## src/rtl/mem_arbiter_pkg.sv

```systemverilog
// Shared constants for the main-memory arbiter: port indices and default memory size.
package mem_arbiter_pkg;

    localparam logic PORT_CPU = 1'b0;
    localparam logic PORT_AUX = 1'b1;

    localparam int DEFAULT_SIZE_WORDS = 'h3800;
    localparam int WAIT_CNT_W         = 8;

    typedef enum logic [1:0] {
        WIN_IDLE = 2'd0,
        WIN_CPU  = 2'd1,
        WIN_AUX  = 2'd2
    } winner_e;

endpackage

```

## src/rtl/mem_arbiter_starve_counter.sv

```systemverilog
// Saturating age counter for a refused requester; force_o asserts once the
// requester has been refused MAX_WAIT consecutive cycles.
module starve_counter
    import mem_arbiter_pkg::*;
#(
    parameter int MAX_WAIT = 8
) (
    input  logic                  clk,
    input  logic                  rst,
    input  logic                  req_i,
    input  logic                  gnt_i,
    output logic                  force_o,
    output logic [WAIT_CNT_W-1:0] cnt_o
);

    localparam logic [WAIT_CNT_W-1:0] MAX_L = WAIT_CNT_W'(MAX_WAIT);

    logic [WAIT_CNT_W-1:0] cnt_q, cnt_d;

    always_comb begin
        cnt_d = cnt_q;
        if (!req_i || gnt_i)
            cnt_d = '0;
        else if (cnt_q < MAX_L)
            cnt_d = cnt_q + 1'b1;
    end

    always_ff @(posedge clk or posedge rst) begin
        if (rst) cnt_q <= '0;
        else     cnt_q <= cnt_d;
    end

    assign force_o = (cnt_q == MAX_L);
    assign cnt_o   = cnt_q;

endmodule

```

## src/rtl/mem_arbiter.sv

```systemverilog
// Two-port fixed-priority arbiter in front of the single-port main memory,
// with starvation relief for port 1 and word-address bounds checking.
module mem_arbiter
    import mem_arbiter_pkg::*;
#(
    parameter int ADDR_WIDTH = 14,
    parameter int SIZE_WORDS = DEFAULT_SIZE_WORDS,
    parameter int MAX_WAIT   = 8
) (
    input  logic                  clk,
    input  logic                  rst,

    input  logic                  m0_req,
    output logic                  m0_gnt,
    input  logic                  m0_write,
    input  logic [3:0]            m0_wmask,
    input  logic [31:0]           m0_wdata,
    input  logic                  m0_wgrubby,
    input  logic [ADDR_WIDTH-1:0] m0_addr,
    output logic                  m0_rvalid,
    output logic [31:0]           m0_rdata,
    output logic                  m0_rgrubby,
    output logic                  m0_err,

    input  logic                  m1_req,
    output logic                  m1_gnt,
    input  logic                  m1_write,
    input  logic [3:0]            m1_wmask,
    input  logic [31:0]           m1_wdata,
    input  logic                  m1_wgrubby,
    input  logic [ADDR_WIDTH-1:0] m1_addr,
    output logic                  m1_rvalid,
    output logic [31:0]           m1_rdata,
    output logic                  m1_rgrubby,
    output logic                  m1_err,

    output logic                  mem_write,
    output logic [3:0]            mem_wmask,
    output logic [31:0]           mem_wdata,
    output logic                  mem_wgrubby,
    output logic [ADDR_WIDTH-1:0] mem_addr,
    input  logic [31:0]           mem_rdata,
    input  logic                  mem_rgrubby
);

    localparam logic [ADDR_WIDTH:0] SIZE_L = (ADDR_WIDTH+1)'(SIZE_WORDS);

    winner_e                 win;
    logic                    force1;
    logic [WAIT_CNT_W-1:0]   wait_cnt;
    logic                    sel_write, sel_oor;
    logic [ADDR_WIDTH-1:0]   sel_addr;
    logic [ADDR_WIDTH-1:0]   addr_q, addr_d;
    logic                    rsel_q, rsel_d;
    logic                    rpend_q, rpend_d;
    logic                    rerr_q, rerr_d;
    logic [31:0]             ret_data;
    logic                    ret_grubby;

    starve_counter #(.MAX_WAIT(MAX_WAIT)) u_starve (
        .clk     (clk),
        .rst     (rst),
        .req_i   (m1_req),
        .gnt_i   (m1_gnt),
        .force_o (force1),
        .cnt_o   (wait_cnt)
    );

    always_comb begin
        win = WIN_IDLE;
        if (force1 && m1_req) win = WIN_AUX;
        else if (m0_req)      win = WIN_CPU;
        else if (m1_req)      win = WIN_AUX;
    end

    assign m0_gnt = (win == WIN_CPU);
    assign m1_gnt = (win == WIN_AUX);

    assign sel_addr  = m1_gnt ? m1_addr  : m0_addr;
    assign sel_write = m1_gnt ? m1_write : m0_write;
    assign sel_oor   = ({1'b0, sel_addr} >= SIZE_L);

    always_comb begin
        mem_write   = 1'b0;
        mem_wmask   = '0;
        mem_wdata   = '0;
        mem_wgrubby = 1'b0;
        mem_addr    = addr_q;
        addr_d      = addr_q;
        rsel_d      = rsel_q;
        rpend_d     = 1'b0;
        rerr_d      = 1'b0;
        if (win != WIN_IDLE) begin
            // Out-of-range writes are granted but never reach the array.
            mem_write   = sel_write && !sel_oor;
            mem_wmask   = m1_gnt ? m1_wmask   : m0_wmask;
            mem_wdata   = m1_gnt ? m1_wdata   : m0_wdata;
            mem_wgrubby = m1_gnt ? m1_wgrubby : m0_wgrubby;
            mem_addr    = sel_addr;
            addr_d      = sel_addr;
            rsel_d      = m1_gnt ? PORT_AUX : PORT_CPU;
            rpend_d     = !sel_write;
            rerr_d      = sel_oor;
        end
    end

    always_ff @(posedge clk or posedge rst) begin
        if (rst) begin
            addr_q  <= '0;
            rsel_q  <= PORT_CPU;
            rpend_q <= 1'b0;
            rerr_q  <= 1'b0;
        end else begin
            addr_q  <= addr_d;
            rsel_q  <= rsel_d;
            rpend_q <= rpend_d;
            rerr_q  <= rerr_d;
        end
    end

    // A range error returns zeros rather than whatever the memory produced.
    assign ret_data   = rerr_q ? 32'h0 : mem_rdata;
    assign ret_grubby = rerr_q ? 1'b0  : mem_rgrubby;

    assign m0_rvalid  = rpend_q && (rsel_q == PORT_CPU);
    assign m1_rvalid  = rpend_q && (rsel_q == PORT_AUX);
    assign m0_err     = rerr_q  && (rsel_q == PORT_CPU);
    assign m1_err     = rerr_q  && (rsel_q == PORT_AUX);
    assign m0_rdata   = m0_rvalid ? ret_data   : 32'h0;
    assign m1_rdata   = m1_rvalid ? ret_data   : 32'h0;
    assign m0_rgrubby = m0_rvalid ? ret_grubby : 1'b0;
    assign m1_rgrubby = m1_rvalid ? ret_grubby : 1'b0;

endmodule

```

## config.mk

```make
export PLATFORM = ihp-sg13g2
export DESIGN_NAME = mem_arbiter
export DESIGN_NICKNAME = d
export VERILOG_FILES = /design/src/rtl/mem_arbiter_pkg.sv /design/src/rtl/mem_arbiter_starve_counter.sv /design/src/rtl/mem_arbiter.sv
export SDC_FILE = /design/constraint.sdc
export NUM_CORES = 1
export LEC_CHECK = 0
export BUFFER_PORTS_ARGS = -buffer_cell sg13g2_buf_4
export CAP_MARGIN = 30
export CORE_UTILIZATION = 29
export CTS_CLUSTER_DIAMETER = 80
export DETAILED_ROUTE_END_ITERATION = 7
export MAX_ROUTING_LAYER = Metal4
export PLACE_DENSITY = 0.65
export SYNTH_ARGS = -nofsm -noshare
export SYNTH_HDL_FRONTEND = slang
export SYNTH_HIERARCHICAL = 1
export SYNTH_SLANG_ARGS = --single-unit
```

## constraint.sdc

```tcl
create_clock -name clk -period 1.7 [get_ports clk]
set_input_delay 0.255 -clock clk [delete_from_list [all_inputs] [get_ports clk]]
set_output_delay 0.255 -clock clk [all_outputs]
set_load 0.01 [all_outputs]
```

==> results of run 1 <==
[per-layer routing]
layer	track usage, %	share of wire (%)	vias up
Metal3	16.3	47	51
Metal5	-	0	-
Metal2	23.0	52	1447
Metal4	0	0.91	0
Metal1	-	-	1747
[area by class of cell]
class | instances | area [µm²]
Sequential cell | 25 | 1220
Clock buffer | 5 | 72.6
Fill cell | 709 | 4850
Timing Repair Buffer | 323 | 4580
Clock inverter | 3 | 16.3
Multi-Input combinational cell | 235 | 2140
Inverter | 60 | 339
[repair_timing]
item | CTS | global route
endpoints found under the hold margin | 0 | 0
pin swaps | 2 | 24
setup endpoints to repair | 50 | 48
hold buffers | 0 | 0
setup buffers | 3 | 14
gates resized for setup | 9 | 34
[report_power, final]
group	internal, mW	switching (mW)
registers	0.832	0.0110
clock network	0.114	0.125
logic	0.430	0.282
[synthesized netlist by cell type]
library cell / count / area (µm²)
a21oi_2: 1 / 14.5
nand3_1: 3 / 27.2
inv_8: 1 / 18.1
nor4_1: 1 / 10.9
nand2b_2: 1 / 14.5
dfrbpq_1: 25 / 1220
nand4_1: 1 / 10.9
buf_1: 15 / 109
a22oi_1: 48 / 521
a221oi_1: 3 / 43.5
buf_16: 1 / 45.4
and2_1: 7 / 63.5
buf_8: 4 / 94.3
nand2_1: 16 / 116
or2_1: 1 / 9.07
buf_2: 3 / 27.2
nor3_2: 1 / 16.3
o21ai_1: 32 / 290
nor2_1: 70 / 508
buf_4: 1 / 14.5
nand2_2: 1 / 10.9
or4_1: 1 / 14.5
inv_1: 59 / 321
a21oi_1: 3 / 27.2
and3_1: 1 / 12.7
or3_1: 2 / 25.4
nor2b_1: 2 / 18.1
mux2_1: 1 / 18.1
nand2b_1: 39 / 354
[stage by stage]
step                      util [%]  setup WS (ns)  power (mW)  hold slack [ns]  cell area (µm²)
after floorplan                  -          0.141        1.08            0.252             3980
after global placement        59.4         0.0607        1.51            0.262             7860
after detailed placement      59.4         0.0105        1.52            0.265             7860
after CTS                     60.6        0.00391        1.76            0.210             8010
after global routing          63.3        -0.0978        1.88            0.204             8380
final                         63.3         0.0110        1.79            0.214             8380
[kinds of logic after synthesis]
kind of cell / synth area share, %
AOI/OAI and AO/OA: 22.5
buffers and inverters: 15.8
DFF: 30.8
muxes: 0.456
and+or+nand+nor: 30.4
[state kept, by name (all words and copies together), names as in the netlist]
signal          cells
addr_q             14
rsel_q              1
u_starve/cnt_o      8
rerr_q              1
rpend_q             1
[worst max-delay path: cells and delay by family, from the launching register on]
kind / cells / cell delay (ns)
buf+inv: 3 / 0.29
simple gates: 4 / 0.61
flops: 1 / 0.18
compound gates: 2 / 0.16
[worst paths after layout]
path | endpoint | cells after the start
worst min-delay path | rpend_q | 2
max in group asynchronous | addr_q[9] | 3
worst min register to register | u_starve/cnt_o[4] | 1
worst max register to register | u_starve/cnt_o[2] | 9
min in group asynchronous | addr_q[3] | 2
worst max-delay path | mem_addr[10] | 9
==> tab_implementation.tex, run 1 <==
\begin{tabular}{lr}
\hline
Metric & Value \\
\hline
\multicolumn{2}{l}{\textbf{Final layout}} \\
Final std cells w/o fill & 651 \\
Leading cell types in the layout, fill and taps excluded & buf\_4, nor2\_1, inv\_1 \\
Nets & 791 \\
Fraction of final layout cells sized beyond drive strength 1 & 46.1\% \\
Diodes inserted & 0 \\
Layout overhead on the synthesized area & 110\% \\
Commonest non-fill, non-tap cell in the layout & buf\_4 \\
\multicolumn{2}{l}{\textbf{Synth}} \\
Number of instances in the synthesized netlist & 344 \\
Number of warnings printed during yosys synthesis & 4 \\
Register bit total from synthesis & 25 \\
Post-synthesis net count & 485 \\
Area of the mapped netlist & 3980 µm² \\
Syn Area/Cell & 11.6 µm² \\
Sequential fraction of the synthesis area & 30.8\% \\
Yosys cell types & 29 \\
\multicolumn{2}{l}{\textbf{CTS}} \\
CTS H-tree depth & 2 \\
Clock-pin slew reported for the worst setup and hold paths after clock tree synthesis & 0.05 ns \\
Clock latency reported for the late side of the worst-skew pair & 0.19 ns \\
Root cell of the clock tree & buf\_4 \\
TritonCTS clock tree & done \\
CTS Buffer Depth & 2 \\
TritonCTS sink count & 25 \\
TritonCTS buffer count & 5 \\
\multicolumn{2}{l}{\textbf{Global routing}} \\
Global-route total usage across every layer & 13.4\% \\
Number of antenna violations at the first check in global routing & 0 \\
Largest net degree at the start of global routing & 9 \\
Via count of the first global-routing pass & 3351 \\
Final global-route overflow total & 0 \\
Wire length of the first global-routing pass & 25.0 mm \\
\multicolumn{2}{l}{\textbf{Floorplan}} \\
Number of placed I/O pins & 265 \\
Die outline height & 152 µm \\
Num tapcells & 0 \\
Number of rows created at floorplan & 30 \\
Die width & 152 µm \\
Die area & 23200 µm² \\
Initial core utilization & 30.1\% \\
Standard cell core area & 13200 µm² \\
\multicolumn{2}{l}{\textbf{Routing}} \\
Detail-routed via count per cell & 4.98 \\
Post-Route WL & 17.3 mm \\
Metal3 Routed Length & 8.10 mm \\
Detailed-route DRC error count & 0 \\
Drt first pass iters & 4 \\
Initial drt markers & 155 \\
Count of vias placed by the detailed router & 3245 \\
Antenna Violating Nets Remaining & 0 \\
Metal2 Wirelength & 9.04 mm \\
Avg WL per Cell & 26.6 µm \\
Metal4 wire length & 158 µm \\
\multicolumn{2}{l}{\textbf{Setup path}} \\
Crit path DAT & 1.43 ns \\
Worst setup SP type & flop \\
Crit path max fanout & 8 \\
Endpoint kind of the worst setup timing path & primary output \\
Max stage delay on crit path & 0.23 ns \\
Reg2Reg Setup Slack & 0.30 ns \\
WP data required & 1.44 ns \\
Critical-path top delay cell & or4\_1 \\
Crit Reg-Reg Startpoint & u\_starve/cnt\_o[6] \\
Cell-by-cell trace of the critical path & or4\_1, nor4\_2, nand2b\_2, nand2\_2, inv\_8, buf\_16, a22oi\_1, o21ai\_1, buf\_4 \\
Category of the most critical setup path & reg2out \\
Crit path from & u\_starve/cnt\_o[6] \\
\multicolumn{2}{l}{\textbf{STA}} \\
Minimum period implied by the final worst setup slack & 1.69 ns \\
Final cycle utilization of the critical path & 99.4\% \\
Slew at the pin with the worst max-slew slack & 0.223 ns \\
Max-Slew Margin vs Limit & 91.1\% \\
Total of endpoints with negative setup slack in the final report & 0 \\
Highest Clock Rate & 592 MHz \\
Unrepaired setup endpoints after global routing & true \\
Final setup TNS & 0 ns \\
Clock Skew & 0.00473 ns \\
Number of max-fanout violations in the final report & 0 \\
Fin. Hold Viols & 0 \\
Number of pins with negative max-slew slack in the final report & 0 \\
\multicolumn{2}{l}{\textbf{Hold path}} \\
Startpoint of the lowest-slack hold path & m1\_write \\
Worst hold path class & in2reg \\
\multicolumn{2}{l}{\textbf{Placed design}} \\
GP Congestion & 0.795 \\
Placed wire-length estimate & 15.4 mm \\
Port Buf Inserts & 264 \\
Number of instances in the placed design & 626 \\
\multicolumn{2}{l}{\textbf{Power}} \\
Static leakage power & 393 nW \\
PD cells & 214 nW/µm² \\
Peak VDD IR & 7.83 mV \\
\multicolumn{2}{l}{\textbf{Flow run}} \\
Max-cap viol count & 0 \\
\multicolumn{2}{l}{\textbf{Outcome}} \\
Outcome & finished, final reports clean \\
\hline
\end{tabular}
No activity file was read; power rests on OpenSTA's default activity.
==> run 2, diff against run 1 <==
ABC_AREA = 1   (was unset)
CORE_UTILIZATION = 40   (was 29)
PLACE_DENSITY = 0.83   (was 0.65)
==> run 2 against run 1 <==
Die area down 17%. Flip-flop and latch count stayed put. Power shrank 1.1%. Sequential power is 0.5% lower. Register-to-register slack improved by 0.15 ns. Combinational power is 2% lower. Critical path type unchanged.
==> tab_implementation.tex, run 2 <==
\begin{tabular}{lr}
\hline
Metric & Value \\
\hline
\multicolumn{2}{l}{\textbf{Routing}} \\
Antenna Violating Nets Remaining & 0 \\
Avg WL per Cell & 27.1 µm \\
Initial drt markers & 235 \\
Detailed-route DRC error count & 0 \\
Count of vias placed by the detailed router & 3490 \\
Post-Route WL & 18.3 mm \\
Detail-routed via count per cell & 5.15 \\
Drt first pass iters & 4 \\
\multicolumn{2}{l}{\textbf{Synth}} \\
Cells taking the most area after synthesis & dfrbpq\_1, nor3\_1, inv\_1 \\
Number of warnings printed during yosys synthesis & 4 \\
Most used flip-flop cell after synthesis & dfrbpq\_1 \\
Post-synthesis net count & 529 \\
Sequential fraction of the synthesis area & 28.4\% \\
Area share of xor/xnor cells in the synthesized design & 0\% \\
Register bit total from synthesis & 25 \\
Area of the mapped netlist & 4320 µm² \\
Share of the synthesized area in the top cell type & 28.4\% \\
Mux share of post-synthesis cell area & 0.840\% \\
Yosys cell types & 25 \\
Syn Area/Cell & 11.1 µm² \\
Most frequent cells after synthesis & inv\_1, nor3\_1, nand2\_1 \\
Area fraction in and, or, nand and nor cells after synthesis & 40.1\% \\
Number of instances in the synthesized netlist & 388 \\
Largest area contributor in the netlist & dfrbpq\_1 \\
Share of the synthesized area in compound gates (AO/OA/AOI/OAI) & 10.5\% \\
Most numerous cell in the Yosys netlist & inv\_1 \\
Largest family of logic cells by synthesized area & simple AND/OR/NAND/NOR gates \\
\multicolumn{2}{l}{\textbf{Floorplan}} \\
Die area & 19300 µm² \\
Die width & 139 µm \\
Initial core utilization & 41.0\% \\
Number of rows created at floorplan & 27 \\
Number of placed I/O pins & 265 \\
Standard cell core area & 10500 µm² \\
Die outline height & 139 µm \\
Num tapcells & 0 \\
\multicolumn{2}{l}{\textbf{STA}} \\
Slew at the pin with the worst max-slew slack & 0.211 ns \\
Worst Slack Setup Final & 0.0890 ns \\
Unrepaired setup endpoints after global routing & true \\
Clock Skew & 0.00503 ns \\
Minimum period implied by the final worst setup slack & 1.61 ns \\
Total of endpoints with negative setup slack in the final report & 0 \\
Number of max-fanout violations in the final report & 0 \\
Max-Slew Margin vs Limit & 91.6\% \\
Number of pins with negative max-slew slack in the final report & 0 \\
Highest Clock Rate & 621 MHz \\
Final cycle utilization of the critical path & 94.8\% \\
Fin. Hold Viols & 0 \\
\multicolumn{2}{l}{\textbf{Final layout}} \\
Nets & 818 \\
Layout filler cell count & 492 \\
Layout overhead on the synthesized area & 91.0\% \\
Fraction of final layout cells sized beyond drive strength 1 & 45.6\% \\
Diodes inserted & 0 \\
Final Core Density & 78.3\% \\
Commonest non-fill, non-tap cell in the layout & buf\_4 \\
Leading cell types in the layout, fill and taps excluded & buf\_4, inv\_1, nor3\_1 \\
Register name with the most flops & addr\_q \\
Number of flip-flops under the largest register name & 14 \\
\multicolumn{2}{l}{\textbf{CTS}} \\
Clock latency reported for the late side of the worst-skew pair & 0.19 ns \\
Root cell of the clock tree & buf\_4 \\
CTS Buffer Depth & 2 \\
TritonCTS buffer count & 5 \\
Clock-pin slew reported for the worst setup and hold paths after clock tree synthesis & 0.05 ns \\
TritonCTS sink count & 25 \\
Post\_cts resized & 6 \\
TritonCTS clock tree & done \\
Number of hold buffers added after CTS & 0 \\
CTS H-tree depth & 2 \\
Post-CTS setup buffers & 0 \\
\multicolumn{2}{l}{\textbf{Placed design}} \\
GP Congestion & 0.791 \\
Port Buf Inserts & 264 \\
Placed wire-length estimate & 16.5 mm \\
Worst setup slack after placement & 0.102 ns \\
\multicolumn{2}{l}{\textbf{Setup path}} \\
Reg2Reg Setup Slack & 0.45 ns \\
Number of buffer and inverter instances along the worst setup path & 4 \\
Cell type group with the largest total delay on the critical path & buffers and inverters \\
Endpoint kind of the worst setup timing path & primary output \\
Critical-path top delay cell & dfrbpq\_1 \\
Crit path from & u\_starve/cnt\_o[0] \\
WP data required & 1.44 ns \\
Crit Reg-Reg Startpoint & u\_starve/cnt\_o[0] \\
Cell-by-cell trace of the critical path & nor2\_2, nand3\_1, nor2\_2, inv\_2, nand2\_2, nand2\_2, buf\_2, buf\_1, a22oi\_1, buf\_4 \\
Crit path max fanout & 8 \\
Worst setup SP type & flop \\
WP depth & 10 \\
Critical R2R Capture & u\_starve/cnt\_o[1] \\
Category of the most critical setup path & reg2out \\
Critical path capture point & mem\_wdata[15] \\
R2R cell count & 13 \\
Crit path DAT & 1.36 ns \\
Max stage delay on crit path & 0.22 ns \\
\multicolumn{2}{l}{\textbf{Global routing}} \\
Global-route total usage across every layer & 17.4\% \\
Final global-route overflow total & 0 \\
Wire length of the first global-routing pass & 26.5 mm \\
Largest net degree at the start of global routing & 9 \\
Via count of the first global-routing pass & 3443 \\
Number of antenna violations at the first check in global routing & 0 \\
\multicolumn{2}{l}{\textbf{Flow run}} \\
Max-cap viol count & 0 \\
\multicolumn{2}{l}{\textbf{Power}} \\
PD cells & 215 nW/µm² \\
Peak VDD IR & 2.97 mV \\
Total power & 1.77 mW \\
Static leakage power & 229 nW \\
\multicolumn{2}{l}{\textbf{Outcome}} \\
Outcome & finished, final reports clean \\
\multicolumn{2}{l}{\textbf{Hold path}} \\
Worst hold path class & in2reg \\
\hline
\end{tabular}
==> run 2: cell count changes after synthesis, sizes merged, moves of 7 or more <==
cell	change
nand2	+45
nand2b	-39
nor3	+78
inv	+27
nor2	-29
o21ai	-31
a22oi	-11
nor2b	+7
and2	-7
==> run 2: report_power, final <==
part           switching (mW)  internal [mW]  total, mW
Clock                   0.125          0.114      0.239
Combinational           0.297          0.400      0.697
Sequential             0.0118          0.828      0.839
Total                   0.433           1.34       1.77
==> run 2: worst reg2reg max path, stage delays in order (launching register included) <==
cell	delay, ns
dfrbpq_1	0.23
nor2_2	0.07
nand3_1	0.05
nor2_2	0.05
inv_2	0.03
nand2_2	0.07
nand2_2	0.05
buf_4	0.12
inv_4	0.04
nor2b_2	0.15
inv_4	0.08
nor3_2	0.07
nand2_1	0.06
nand2_1	0.04
==> run 2: layout make-up <==
type                    count  area [µm²]  area share, %
clock inverters             3        16.3          0.198
inverters                  87         494           5.98
multi-input cells         246        2230           27.0
flip-flops and latches     25        1220           14.8
repair buffers            312        4220           51.1
clock buffers               5        72.6          0.880
==> run 2: routing by layer <==
layer,GRT usage [%],wire length (µm),share of wire (%),vias to the layer above
Metal1,-,-,-,1826
Metal2,30.3,8620,47,1566
Metal3,20.8,8910,49,98
Metal4,0.194,814,4.4,0
Metal5,-,0,0,-
==> run 2: through the flow <==
step	instance area (µm²)	instances	TNS (ns)	hold slack (ns)
after floorplan	4320	388	0	0.256
after global placement	8120	670	0	0.266
after detailed placement	8120	670	0	0.270
after CTS	8220	678	0	0.238
after global routing	8250	678	-0.0461	0.238
final	8250	678	0	0.238
==> run 2: worst min path at each step <==
stage	from	end	slack, ns	depth (start not counted)
after floorplan	u_starve/cnt_o[4]	u_starve/cnt_o[4]	0.26	1
after global placement	u_starve/cnt_o[4]	u_starve/cnt_o[4]	0.27	1
after detailed placement	u_starve/cnt_o[7]	u_starve/cnt_o[7]	0.27	1
after CTS	m0_req	rsel_q	0.24	2
after global routing	m0_req	rsel_q	0.24	2
final	m0_req	rsel_q	0.24	2
==> run 2: logic make-up after synthesis <==
kind of cell / after synthesis
simple gates: 202
buf+inv: 117
compound gates: 42
flops: 25
mux: 2
==> run 3, diff against run 2 <==
CORE_ASPECT_RATIO = 0.8   (was unset)
CTS_BUF_LIST = sg13g2_buf_8 sg13g2_buf_16   (was unset)
GPL_ROUTABILITY_DRIVEN = 1   (was unset)
==> run 3 against run 2 <==
Fmax up 2.3%. Worst setup slack better by 0.037 ns. Critical path type unchanged. Via count decreased by 0.89%. First-iteration DRC count down 20%. Highest routed layer unchanged.
==> tab_implementation.tex, run 3 (synthesized netlist as in run 2, its figures left out) <==
\begin{tabular}{lr}
\hline
Metric & Value \\
\hline
\multicolumn{2}{l}{\textbf{Floorplan}} \\
Die width & 151 µm \\
Number of rows created at floorplan & 24 \\
Standard cell core area & 10500 µm² \\
Initial core utilization & 41.2\% \\
Number of placed I/O pins & 265 \\
Die area & 19300 µm² \\
Die outline height & 128 µm \\
Num tapcells & 0 \\
\multicolumn{2}{l}{\textbf{Power}} \\
Sequential group share of total power & 44.3\% \\
Part of the total power dissipated in combinational logic & 36.6\% \\
Cell-internal power & 1.45 mW \\
Switching power & 0.449 mW \\
Fraction of power consumed by the clock network & 19.1\% \\
Total power & 1.90 mW \\
Static leakage power & 230 nW \\
Peak VDD IR & 9.57 mV \\
PD cells & 229 nW/µm² \\
Proportion of total power due to net switching & 23.6\% \\
\multicolumn{2}{l}{\textbf{Final layout}} \\
Final std cells w/o fill & 678 \\
Layout Cell Area excl Fill & 8290 µm² \\
Leading cell types in the layout, fill and taps excluded & buf\_4, inv\_1, nor3\_1 \\
Final Core Density & 79.0\% \\
Commonest non-fill, non-tap cell in the layout & buf\_4 \\
Number of flip-flops under the largest register name & 14 \\
Fraction of final layout cells sized beyond drive strength 1 & 46.0\% \\
Layout overhead on the synthesized area & 91.9\% \\
Diodes inserted & 0 \\
Register name with the most flops & addr\_q \\
Nets & 818 \\
Layout filler cell count & 456 \\
\multicolumn{2}{l}{\textbf{Setup path}} \\
WP depth & 10 \\
R2R cell count & 13 \\
Endpoint kind of the worst setup timing path & primary output \\
Crit path DAT & 1.32 ns \\
Cell type group with the largest total delay on the critical path & simple AND/OR/NAND/NOR gates \\
WP data required & 1.44 ns \\
Crit path max fanout & 8 \\
Category of the most critical setup path & reg2out \\
Number of buffer and inverter instances along the worst setup path & 4 \\
Worst setup SP type & flop \\
Max stage delay on crit path & 0.21 ns \\
Cell-by-cell trace of the critical path & nor2\_2, nand3\_1, nor2\_2, inv\_2, nand2\_2, nand2\_2, buf\_2, buf\_2, a22oi\_1, buf\_4 \\
Critical-path top delay cell & dfrbpq\_1 \\
\multicolumn{2}{l}{\textbf{Global routing}} \\
Via count of the first global-routing pass & 3441 \\
Final global-route overflow total & 0 \\
Number of antenna violations at the first check in global routing & 0 \\
Largest net degree at the start of global routing & 9 \\
Global-route total usage across every layer & 16.5\% \\
Wire length of the first global-routing pass & 25.3 mm \\
\multicolumn{2}{l}{\textbf{STA}} \\
Clock Skew & 0.00225 ns \\
Max-Slew Margin vs Limit & 90.8\% \\
Slew at the pin with the worst max-slew slack & 0.231 ns \\
Highest Clock Rate & 635 MHz \\
Number of pins with negative max-slew slack in the final report & 0 \\
Worst Slack Setup Final & 0.126 ns \\
Number of max-fanout violations in the final report & 0 \\
Total of endpoints with negative setup slack in the final report & 0 \\
Minimum period implied by the final worst setup slack & 1.57 ns \\
Final cycle utilization of the critical path & 92.6\% \\
Fin. Hold Viols & 0 \\
\multicolumn{2}{l}{\textbf{CTS}} \\
Clock latency reported for the late side of the worst-skew pair & 0.14 ns \\
TritonCTS buffer count & 5 \\
Root cell of the clock tree & buf\_8 \\
Clock-pin slew reported for the worst setup and hold paths after clock tree synthesis & 0.03 ns \\
TritonCTS clock tree & done \\
CTS Buffer Depth & 2 \\
TritonCTS sink count & 25 \\
CTS H-tree depth & 2 \\
\multicolumn{2}{l}{\textbf{Placed design}} \\
Number of instances in the placed design & 667 \\
Worst setup slack after placement & 0.144 ns \\
GP Congestion & 0.772 \\
Placed wire-length estimate & 16.1 mm \\
Port Buf Inserts & 264 \\
Area post-placement & 8110 µm² \\
\multicolumn{2}{l}{\textbf{Routing}} \\
Detailed-route DRC error count & 0 \\
Highest routing layer actually used & Metal4 \\
Drt first pass iters & 4 \\
Metal3 Routed Length & 8.72 mm \\
Avg WL per Cell & 26.5 µm \\
Initial drt markers & 188 \\
Detail-routed via count per cell & 5.10 \\
Post-Route WL & 17.9 mm \\
Count of vias placed by the detailed router & 3459 \\
Metal2 Wirelength & 8.49 mm \\
Metal4 wire length & 732 µm \\
Antenna Violating Nets Remaining & 0 \\
\multicolumn{2}{l}{\textbf{Outcome}} \\
Outcome & finished, final reports clean \\
\multicolumn{2}{l}{\textbf{Hold path}} \\
WHS Path Cells & 1 \\
Worst hold path class & reg2reg \\
\multicolumn{2}{l}{\textbf{Flow run}} \\
Max-cap viol count & 0 \\
\hline
\end{tabular}
-- run 3: timing repair --
item / CTS / global route
endpoints found under the setup margin: 19 / 40
gates resized for setup: 3 / 6
hold buffers: 0 / 0
setup buffers: 0 / 3
-- run 3: cell type report --
class,count,area (µm²),share of cell area [%]
clock inverter,3,16.3,0.197
timing repair buffer,312,4210,50.8
multi-input combinational,246,2230,26.9
sequential,25,1220,14.8
clock buffer,5,118,1.42
inverter,87,494,5.95
-- run 3: routing by layer --
layer / vias up / global-route usage [%]
Metal5: - / -
Metal4: 0 / 0.264
Metal3: 89 / 19.9
Metal2: 1541 / 28.3
Metal1: 1829 / -
-- run 3: worst paths after layout --
| path | startpoint | end | slack [ns] |
|---|---|---|---|
| max in group asynchronous | rst | addr_q[3] | 0.96 |
| worst max register to register | u_starve/cnt_o[0] | u_starve/cnt_o[1] | 0.44 |
| worst min-delay path | u_starve/cnt_o[4] | u_starve/cnt_o[4] | 0.28 |
| worst max-delay path | u_starve/cnt_o[0] | mem_wdata[18] | 0.13 |
| worst min register to register | u_starve/cnt_o[4] | u_starve/cnt_o[4] | 0.28 |
| min in group asynchronous | rst | addr_q[8] | 0.49 |
-- run 3: stage by stage --
step / hold slack, ns / setup TNS, ns
floorplan: 0.256 / 0
global placement: 0.265 / 0
detailed placement: 0.268 / 0
CTS: 0.277 / 0
global route: 0.279 / -0.00134
finish: 0.276 / 0
-- run 3: power groups by stage --
| stage | Sequential (mW) | Clock [mW] | Combinational [mW] |
|---|---|---|---|
| 5_1_grt | 0.844 | 0.397 | 0.745 |
| 3_3_place_gp | 0.847 | 0 | 0.674 |
| 3_5_place_dp | 0.848 | 0 | 0.688 |
| 2_1_floorplan | 0.845 | 0 | 0.251 |
| 4_1_cts | 0.841 | 0.374 | 0.692 |
| 6_report | 0.842 | 0.364 | 0.696 |
